===== src/rtl/cpu_run_controller_if.sv =====
// Host-side load channel of the run controller: one word per accept,
// steered to instruction or data memory by ld_sel.
interface cpu_run_controller_if;
    logic        ld_valid;
    logic        ld_ready;
    logic        ld_sel;
    logic [31:0] ld_addr;
    logic [31:0] ld_data;

    modport master (
        output ld_valid,
        output ld_sel,
        output ld_addr,
        output ld_data,
        input  ld_ready
    );

    modport slave (
        input  ld_valid,
        input  ld_sel,
        input  ld_addr,
        input  ld_data,
        output ld_ready
    );
endinterface


===== src/rtl/cpu_run_controller.sv =====
// Run supervisor for the single-cycle CPU: loads memories while the CPU is held
// in reset, runs it, and reports why the run stopped (halt, overflow, timeout).
module cpu_run_controller #(
    parameter int unsigned TIMEOUT = 100000
) (
    input  logic                       clk,
    input  logic                       rst,
    input  logic                       start,
    input  logic                       clear,
    input  logic [31:0]                halt_pc,
    cpu_run_controller_if.slave        ld,
    output logic                       im_we,
    output logic                       dm_we,
    output logic [29:0]                mem_addr,
    output logic [31:0]                mem_wdata,
    output logic                       cpu_rst,
    input  logic [31:0]                cpu_pc,
    input  logic                       cpu_overflow,
    output logic                       busy,
    output logic                       done,
    output logic [1:0]                 status,
    output logic                       ovf_at_halt,
    output logic                       load_err,
    output logic [31:0]                cycles
);

    typedef enum logic [1:0] {
        StLoad,
        StRun,
        StDone
    } state_e;

    localparam logic [1:0] StatusNone     = 2'b00;
    localparam logic [1:0] StatusHalted   = 2'b01;
    localparam logic [1:0] StatusOverflow = 2'b10;
    localparam logic [1:0] StatusTimeout  = 2'b11;

    localparam logic [31:0] LastCycle = TIMEOUT - 1;

    state_e      state_q, state_d;
    logic        cpu_rst_q, cpu_rst_d;
    logic        ld_ready_q, ld_ready_d;
    logic        im_we_q, im_we_d;
    logic        dm_we_q, dm_we_d;
    logic [29:0] mem_addr_q, mem_addr_d;
    logic [31:0] mem_wdata_q, mem_wdata_d;
    logic [1:0]  status_q, status_d;
    logic        ovf_at_halt_q, ovf_at_halt_d;
    logic        load_err_q, load_err_d;
    logic [31:0] cycles_q, cycles_d;
    logic        accept;

    assign accept = ld.ld_valid & ld_ready_q;

    always_comb begin
        state_d       = state_q;
        im_we_d       = 1'b0;
        dm_we_d       = 1'b0;
        mem_addr_d    = mem_addr_q;
        mem_wdata_d   = mem_wdata_q;
        status_d      = status_q;
        ovf_at_halt_d = ovf_at_halt_q;
        load_err_d    = load_err_q;
        cycles_d      = cycles_q;

        case (state_q)
            StLoad: begin
                if (accept) begin
                    if (ld.ld_addr[1:0] == 2'b00) begin
                        im_we_d     = ~ld.ld_sel;
                        dm_we_d     = ld.ld_sel;
                        mem_addr_d  = ld.ld_addr[31:2];
                        mem_wdata_d = ld.ld_data;
                    end else begin
                        load_err_d = 1'b1;
                    end
                end
                // A start coinciding with an offered word is dropped, not deferred.
                if (start && !ld.ld_valid) begin
                    state_d       = StRun;
                    cycles_d      = '0;
                    status_d      = StatusNone;
                    ovf_at_halt_d = 1'b0;
                end
            end

            StRun: begin
                if (cpu_pc == halt_pc) begin
                    state_d       = StDone;
                    status_d      = StatusHalted;
                    ovf_at_halt_d = cpu_overflow;
                end else if (cpu_overflow) begin
                    state_d  = StDone;
                    status_d = StatusOverflow;
                    cycles_d = cycles_q + 32'd1;
                end else if (cycles_q == LastCycle) begin
                    state_d  = StDone;
                    status_d = StatusTimeout;
                    cycles_d = cycles_q + 32'd1;
                end else begin
                    cycles_d = cycles_q + 32'd1;
                end
            end

            StDone: begin
                if (clear) begin
                    state_d       = StLoad;
                    status_d      = StatusNone;
                    cycles_d      = '0;
                    ovf_at_halt_d = 1'b0;
                end
            end

            default: begin
                state_d = StLoad;
            end
        endcase

        // Registered copies of decoded next state keep these outputs glitch-free.
        ld_ready_d = (state_d == StLoad);
        cpu_rst_d  = (state_d != StRun);
    end

    always_ff @(posedge clk or negedge rst) begin
        if (!rst) begin
            state_q       <= StLoad;
            cpu_rst_q     <= 1'b1;
            ld_ready_q    <= 1'b0;
            im_we_q       <= 1'b0;
            dm_we_q       <= 1'b0;
            mem_addr_q    <= '0;
            mem_wdata_q   <= '0;
            status_q      <= StatusNone;
            ovf_at_halt_q <= 1'b0;
            load_err_q    <= 1'b0;
            cycles_q      <= '0;
        end else begin
            state_q       <= state_d;
            cpu_rst_q     <= cpu_rst_d;
            ld_ready_q    <= ld_ready_d;
            im_we_q       <= im_we_d;
            dm_we_q       <= dm_we_d;
            mem_addr_q    <= mem_addr_d;
            mem_wdata_q   <= mem_wdata_d;
            status_q      <= status_d;
            ovf_at_halt_q <= ovf_at_halt_d;
            load_err_q    <= load_err_d;
            cycles_q      <= cycles_d;
        end
    end

    assign ld.ld_ready   = ld_ready_q;
    assign im_we         = im_we_q;
    assign dm_we         = dm_we_q;
    assign mem_addr      = mem_addr_q;
    assign mem_wdata     = mem_wdata_q;
    assign cpu_rst       = cpu_rst_q;
    assign status        = status_q;
    assign ovf_at_halt   = ovf_at_halt_q;
    assign load_err      = load_err_q;
    assign cycles        = cycles_q;
    assign busy          = (state_q == StRun);
    assign done          = (state_q == StDone);

endmodule

===== src/flat_wrapper.sv =====
// flat-port wrapper written by rule: the top's interface ports become plain ports
module cpu_run_controller_flat 
#(
    parameter int unsigned TIMEOUT = 100000
)
  (clk, rst, start, clear, halt_pc, im_we, dm_we, mem_addr, mem_wdata, cpu_rst, cpu_pc, cpu_overflow, busy, done, status, ovf_at_halt, load_err, cycles, ld_ld_valid, ld_ld_sel, ld_ld_addr, ld_ld_data, ld_ld_ready);
  cpu_run_controller_if ld_i ();
  input  logic clk;
  input  logic rst;
  input  logic start;
  input  logic clear;
  input  logic [31:0] halt_pc;
  output logic im_we;
  output logic dm_we;
  output logic [29:0] mem_addr;
  output logic [31:0] mem_wdata;
  output logic cpu_rst;
  input  logic [31:0] cpu_pc;
  input  logic cpu_overflow;
  output logic busy;
  output logic done;
  output logic [1:0] status;
  output logic ovf_at_halt;
  output logic load_err;
  output logic [31:0] cycles;
  input wire logic [$bits(ld_i.ld_valid)-1:0] ld_ld_valid;
  input wire logic [$bits(ld_i.ld_sel)-1:0] ld_ld_sel;
  input wire logic [$bits(ld_i.ld_addr)-1:0] ld_ld_addr;
  input wire logic [$bits(ld_i.ld_data)-1:0] ld_ld_data;
  output wire logic [$bits(ld_i.ld_ready)-1:0] ld_ld_ready;
  assign ld_i.ld_valid = ld_ld_valid;
  assign ld_i.ld_sel = ld_ld_sel;
  assign ld_i.ld_addr = ld_ld_addr;
  assign ld_i.ld_data = ld_ld_data;
  assign ld_ld_ready = ld_i.ld_ready;
  cpu_run_controller #(.TIMEOUT(TIMEOUT)) u_core (.clk(clk), .rst(rst), .start(start), .clear(clear), .halt_pc(halt_pc), .ld(ld_i), .im_we(im_we), .dm_we(dm_we), .mem_addr(mem_addr), .mem_wdata(mem_wdata), .cpu_rst(cpu_rst), .cpu_pc(cpu_pc), .cpu_overflow(cpu_overflow), .busy(busy), .done(done), .status(status), .ovf_at_halt(ovf_at_halt), .load_err(load_err), .cycles(cycles));
endmodule

===== config.mk =====
export PLATFORM = ihp-sg13g2
export DESIGN_NAME = cpu_run_controller_flat
export DESIGN_NICKNAME = d
export VERILOG_FILES = /design/src/rtl/cpu_run_controller_if.sv /design/src/rtl/cpu_run_controller.sv /design/src/flat_wrapper.sv
export SDC_FILE = /design/constraint.sdc
export NUM_CORES = 1
export LEC_CHECK = 0
export ABC_AREA = 1
export BUFFER_PORTS_ARGS = -buffer_cell sg13g2_buf_2
export CELL_PAD_IN_SITES_DETAIL_PLACEMENT = 1
export CELL_PAD_IN_SITES_GLOBAL_PLACEMENT = 1
export CORE_MARGIN = 20
export CORE_UTILIZATION = 41
export DETAILED_ROUTE_END_ITERATION = 10
export GPL_TIMING_DRIVEN = 0
export PLACE_DENSITY = 0.95
export RECOVER_POWER = 50
export SLEW_MARGIN = 0
export SYNTH_ARGS = -nofsm -noshare
export SYNTH_HDL_FRONTEND = slang
export SYNTH_SLANG_ARGS = --single-unit

===== constraint.sdc =====
create_clock -name clk -period 3.1 [get_ports clk]
set_input_delay 0.155 -clock clk [delete_from_list [all_inputs] [get_ports clk]]
set_output_delay 0.155 -clock clk [all_outputs]
set_load 0.05 [all_outputs]

==> flow_summary.json <==
{
  "antenna_violations_before_repair": 0,
  "grt_overflow": 0,
  "grt_start_max_net_pins": 17,
  "n_antenna_cell": 0,
  "dr.pass1.iters": 4,
  "placementRows": 37,
  "wl_metal3_mm": 10.90,
  "finalHoldViolations": 0,
  "cp.arrival_ns": 2.12,
  "grt.total_usage_pct": 10.59,
  "worst_min_path_class": "primary input to register",
  "number_of_gates_resized_after_cts": 0,
  "max-clock-path-buffers": 2,
  "outcome": "finished with violations",
  "n_fill_cell": 1346,
  "num_io_pins": 239,
  "worst_pin_slew_ns": 0.3146,
  "routedWlPerCell_um": 37.01,
  "synth_cells": 445,
  "total_leakage_power_nw": 539.6,
  "worst_skew_pair.late_latency_ns": 0.29,
  "ys.warnings.count": 1,
  "place_hpwl_mm": 22.54,
  "postSynthRegisterBits": 104,
  "finalCritPeriodShare_pct": 62.90,
  "worst_slew_margin_rel_pct": 87.45,
  "finalCoreUtilization_pct": 57.92,
  "die_h_um": 185.9,
  "initial_core_util_pct": 42.93,
  "syn-cell-area_sq_mm": 0.008733,
  "synth_comb_area_leader": "simple AND/OR/NAND/NOR gates",
  "drive_gt1_share_pct": 25.71,
  "wl_metal2_mm": 15.87,
  "finalSetupTns_ns": 0,
  "rsz0062_at_grt": "false",
  "nets": 868,
  "num_vias": 4444,
  "buffer_ports.inserted": 238,
  "violated_checks": "max-fanout violations",
  "critPathKind": "register to register",
  "area_of_the_die_sq_mm": 0.03457,
  "tritoncts.num_buffers": 17,
  "power.density_mw_per_mm2": 450.4,
  "cts.sink_count": 104,
  "setup_viol_count_final": 0,
  "max_freq_mhz": 512.8,
  "multi_input_comb_area_sq_mm": 0.003329,
  "yosys.area_share.xor_xnor_pct": 5.319,
  "first_global_vias": 4706,
  "grt_first_pass_wirelength_mm": 39.62,
  "synth_compound_area_share_pct": 3.178,
  "yosys-mux-area-fraction_pct": 12.88,
  "worst-r2r-cell-count": 12,
  "post_synth_num_cell_types": 24,
  "violation_count_after_the_first_detailed_routing_iteration": 280,
  "fp.dieW_um": 185.9,
  "syn2layout_area_growth_pct": 34.91,
  "routed-wl-metal4_um": 506,
  "drv_slew": 0,
  "route.detailed.vias_per_inst": 6.014,
  "post-cts-setup-buffers": 0,
  "hold_buffers": 1,
  "synthesis.nets": 580,
  "setup.worst_path.start_class": "register",
  "worstSetupEndpointType": "register",
  "cts_root_buf": "sg13g2_buf_8",
  "clock_transition_at_the_register_clock_pins_on_the_worst_setup_and_hold_paths_after_cts_ns": 0.03,
  "critical_path_peak_fanout": 7,
  "syn_avg_cell_area_sq_um": 19.62,
  "regArea_sq_mm": 0.005095,
  "fp.coreArea_sq_mm": 0.02034,
  "timing.max_cap.violations": 0,
  "gpl.final_weighted_congestion": 0.5168,
  "cp_data_required_time_ns": 3.27,
  "area_share_of_and_or_nand_nor_cells_after_synthesis_pct": 16.75,
  "skew_ns": 0.004652,
  "drcViolationCount": 0,
  "final_period_minus_worst_setup_slack_ns": 1.950,
  "worst_ir_drop_vdd_v": 0.003835,
  "routed_wl_mm": 27.35,
  "postRouteAntennaNets": 0,
  "n_tap_cell": 0,
  "fanout_violations": 1,
  "sequential_cell_area_fraction_in_the_yosys_report_pct": 58.34,
  "tritoncts": "done",
  "hold_depth": 2,
  "htree_levels": 4
}
==> synthesized netlist by cell type <==
cell             number  area (sq um)
sg13g2_nand3b_1       2         25.40
sg13g2_nor3_2         5         81.65
sg13g2_a21oi_1       15         136.1
sg13g2_nor2_1        36         261.3
sg13g2_xnor2_1        2         29.03
sg13g2_xor2_1        30         435.5
sg13g2_nor3_1        25         226.8
sg13g2_buf_1         11         79.83
sg13g2_nand2b_1       4         36.29
sg13g2_nor2_2         2         21.77
sg13g2_inv_1         42         228.6
sg13g2_nand4_1       12         130.6
sg13g2_nand3_1        7         63.50
sg13g2_dfrbpq_1     104          5095
sg13g2_nor4_2         1         21.77
sg13g2_nand2_1       46         333.8
sg13g2_a21o_1         1         12.70
sg13g2_nand2_2        3         32.66
sg13g2_a22oi_1        1         10.85
sg13g2_mux2_1        62          1125
sg13g2_and3_1         3         38.10
sg13g2_nor4_1        14         152.4
sg13g2_nor2b_1        4         36.29
sg13g2_o21ai_1       13         117.9
==> cells in the final DEF (no fill, tap or decap), types with 4 or more instances in the layout <==
master,n
sg13g2_nor3_2,5
sg13g2_nor2b_1,4
sg13g2_nor3_1,25
sg13g2_buf_1,117
sg13g2_nand2b_1,4
sg13g2_buf_2,162
sg13g2_nand4_1,12
sg13g2_nand2_1,46
sg13g2_xor2_1,30
sg13g2_buf_16,16
sg13g2_inv_1,50
sg13g2_nor2_1,36
sg13g2_mux2_1,62
sg13g2_nand3_1,7
sg13g2_o21ai_1,13
sg13g2_nor4_1,14
sg13g2_a21oi_1,15
sg13g2_dfrbpq_1,104
==> routing by layer <==
layer   up-vias  global-route usage [%]  share of wire [%]
Metal4        4                 0.09166                1.8
Metal1     2185                       -                  -
Metal5        -                       0               0.27
Metal3       82                   14.52                 40
Metal2     2173                   29.47                 58
==> cell type report <==
type | instances | area share, %
sequential | 104 | 43.25
multi-input combinational | 288 | 28.26
timing repair buffer | 269 | 19.14
clock buffer | 17 | 6.361
inverter | 42 | 1.941
buffer | 11 | 0.6777
clock inverter | 8 | 0.3696
==> path summary, 6_finish.rpt <==
| kind | startpoint | endpoint | slack (ns) |
|---|---|---|---|
| max | u_core.cycles[0]$_DFFE_PN0P_ | u_core.cycles[29]$_DFFE_PN0P_ | 1.15 |
| min | ld_ld_data[16] | u_core.mem_wdata[16]$_DFFE_PN0P_ | 0.05 |
| max reg2reg | u_core.cycles[0]$_DFFE_PN0P_ | u_core.cycles[29]$_DFFE_PN0P_ | 1.15 |
| min reg2reg | u_core.status[1]$_DFFE_PN0P_ | u_core.status[1]$_DFFE_PN0P_ | 0.29 |
| max in group asynchronous | rst | u_core.mem_wdata[21]$_DFFE_PN0P_ | 2.14 |
| min in group asynchronous | rst | u_core.ovf_at_halt$_DFFE_PN0P_ | 0.27 |
==> registers in the layout, indices dropped and copies added (netlist names) <==
name	flops
u_core.cpu_rst	1
u_core.cycles	32
u_core.dm_we	1
u_core.im_we	1
u_core.ld.ld_ready	1
u_core.load_err	1
u_core.mem_addr	30
u_core.mem_wdata	32
u_core.ovf_at_halt	1
u_core.state_q	2
u_core.status	2
==> cell families after synthesis <==
logic type             after synthesis
AND/OR/NAND/NOR                    164
flip-flops                         104
multiplexers                        62
buffers and inverters               53
XOR/XNOR                            32
AO/OA/AOI/OAI                       30
==> per-stage QoR <==
step                cells  setup WS (ns)  hold WS, ns  instance area [sq um]  power, mW
floorplan             445          1.412       0.2109                   8733      3.581
global placement      683          1.348       0.2747                  10890      4.124
detailed placement    713          1.230       0.2854                  11110      4.211
CTS                   739          1.171      0.03760                  11920      5.424
global route          739         0.9101      0.02579                  11780      5.474
finish                739          1.150      0.05415                  11780      5.306
==> critical path, cell delays in order (launching register included) <==
cell and delay [ns]:
sg13g2_dfrbpq_1 0.26, sg13g2_nand2_2 0.08, sg13g2_nor2_2 0.08, sg13g2_nand4_1 0.17
sg13g2_nor3_2 0.13, sg13g2_nand3_1 0.15, sg13g2_nor2_2 0.14, sg13g2_nand4_1 0.20
sg13g2_nor3_2 0.20, sg13g2_nand4_1 0.22, sg13g2_nand2_1 0.08, sg13g2_nand2_1 0.05
sg13g2_nor2_1 0.06
==> power breakdown <==
| group | total, mW | internal (mW) | switching (mW) |
|---|---|---|---|
| clock | 1.19 | 0.780 | 0.408 |
| sequential | 2.58 | 2.41 | 0.171 |
| combinational | 1.54 | 0.425 | 1.11 |
| total | 5.31 | 3.61 | 1.69 |
No activity file was read; power rests on OpenSTA's default activity.
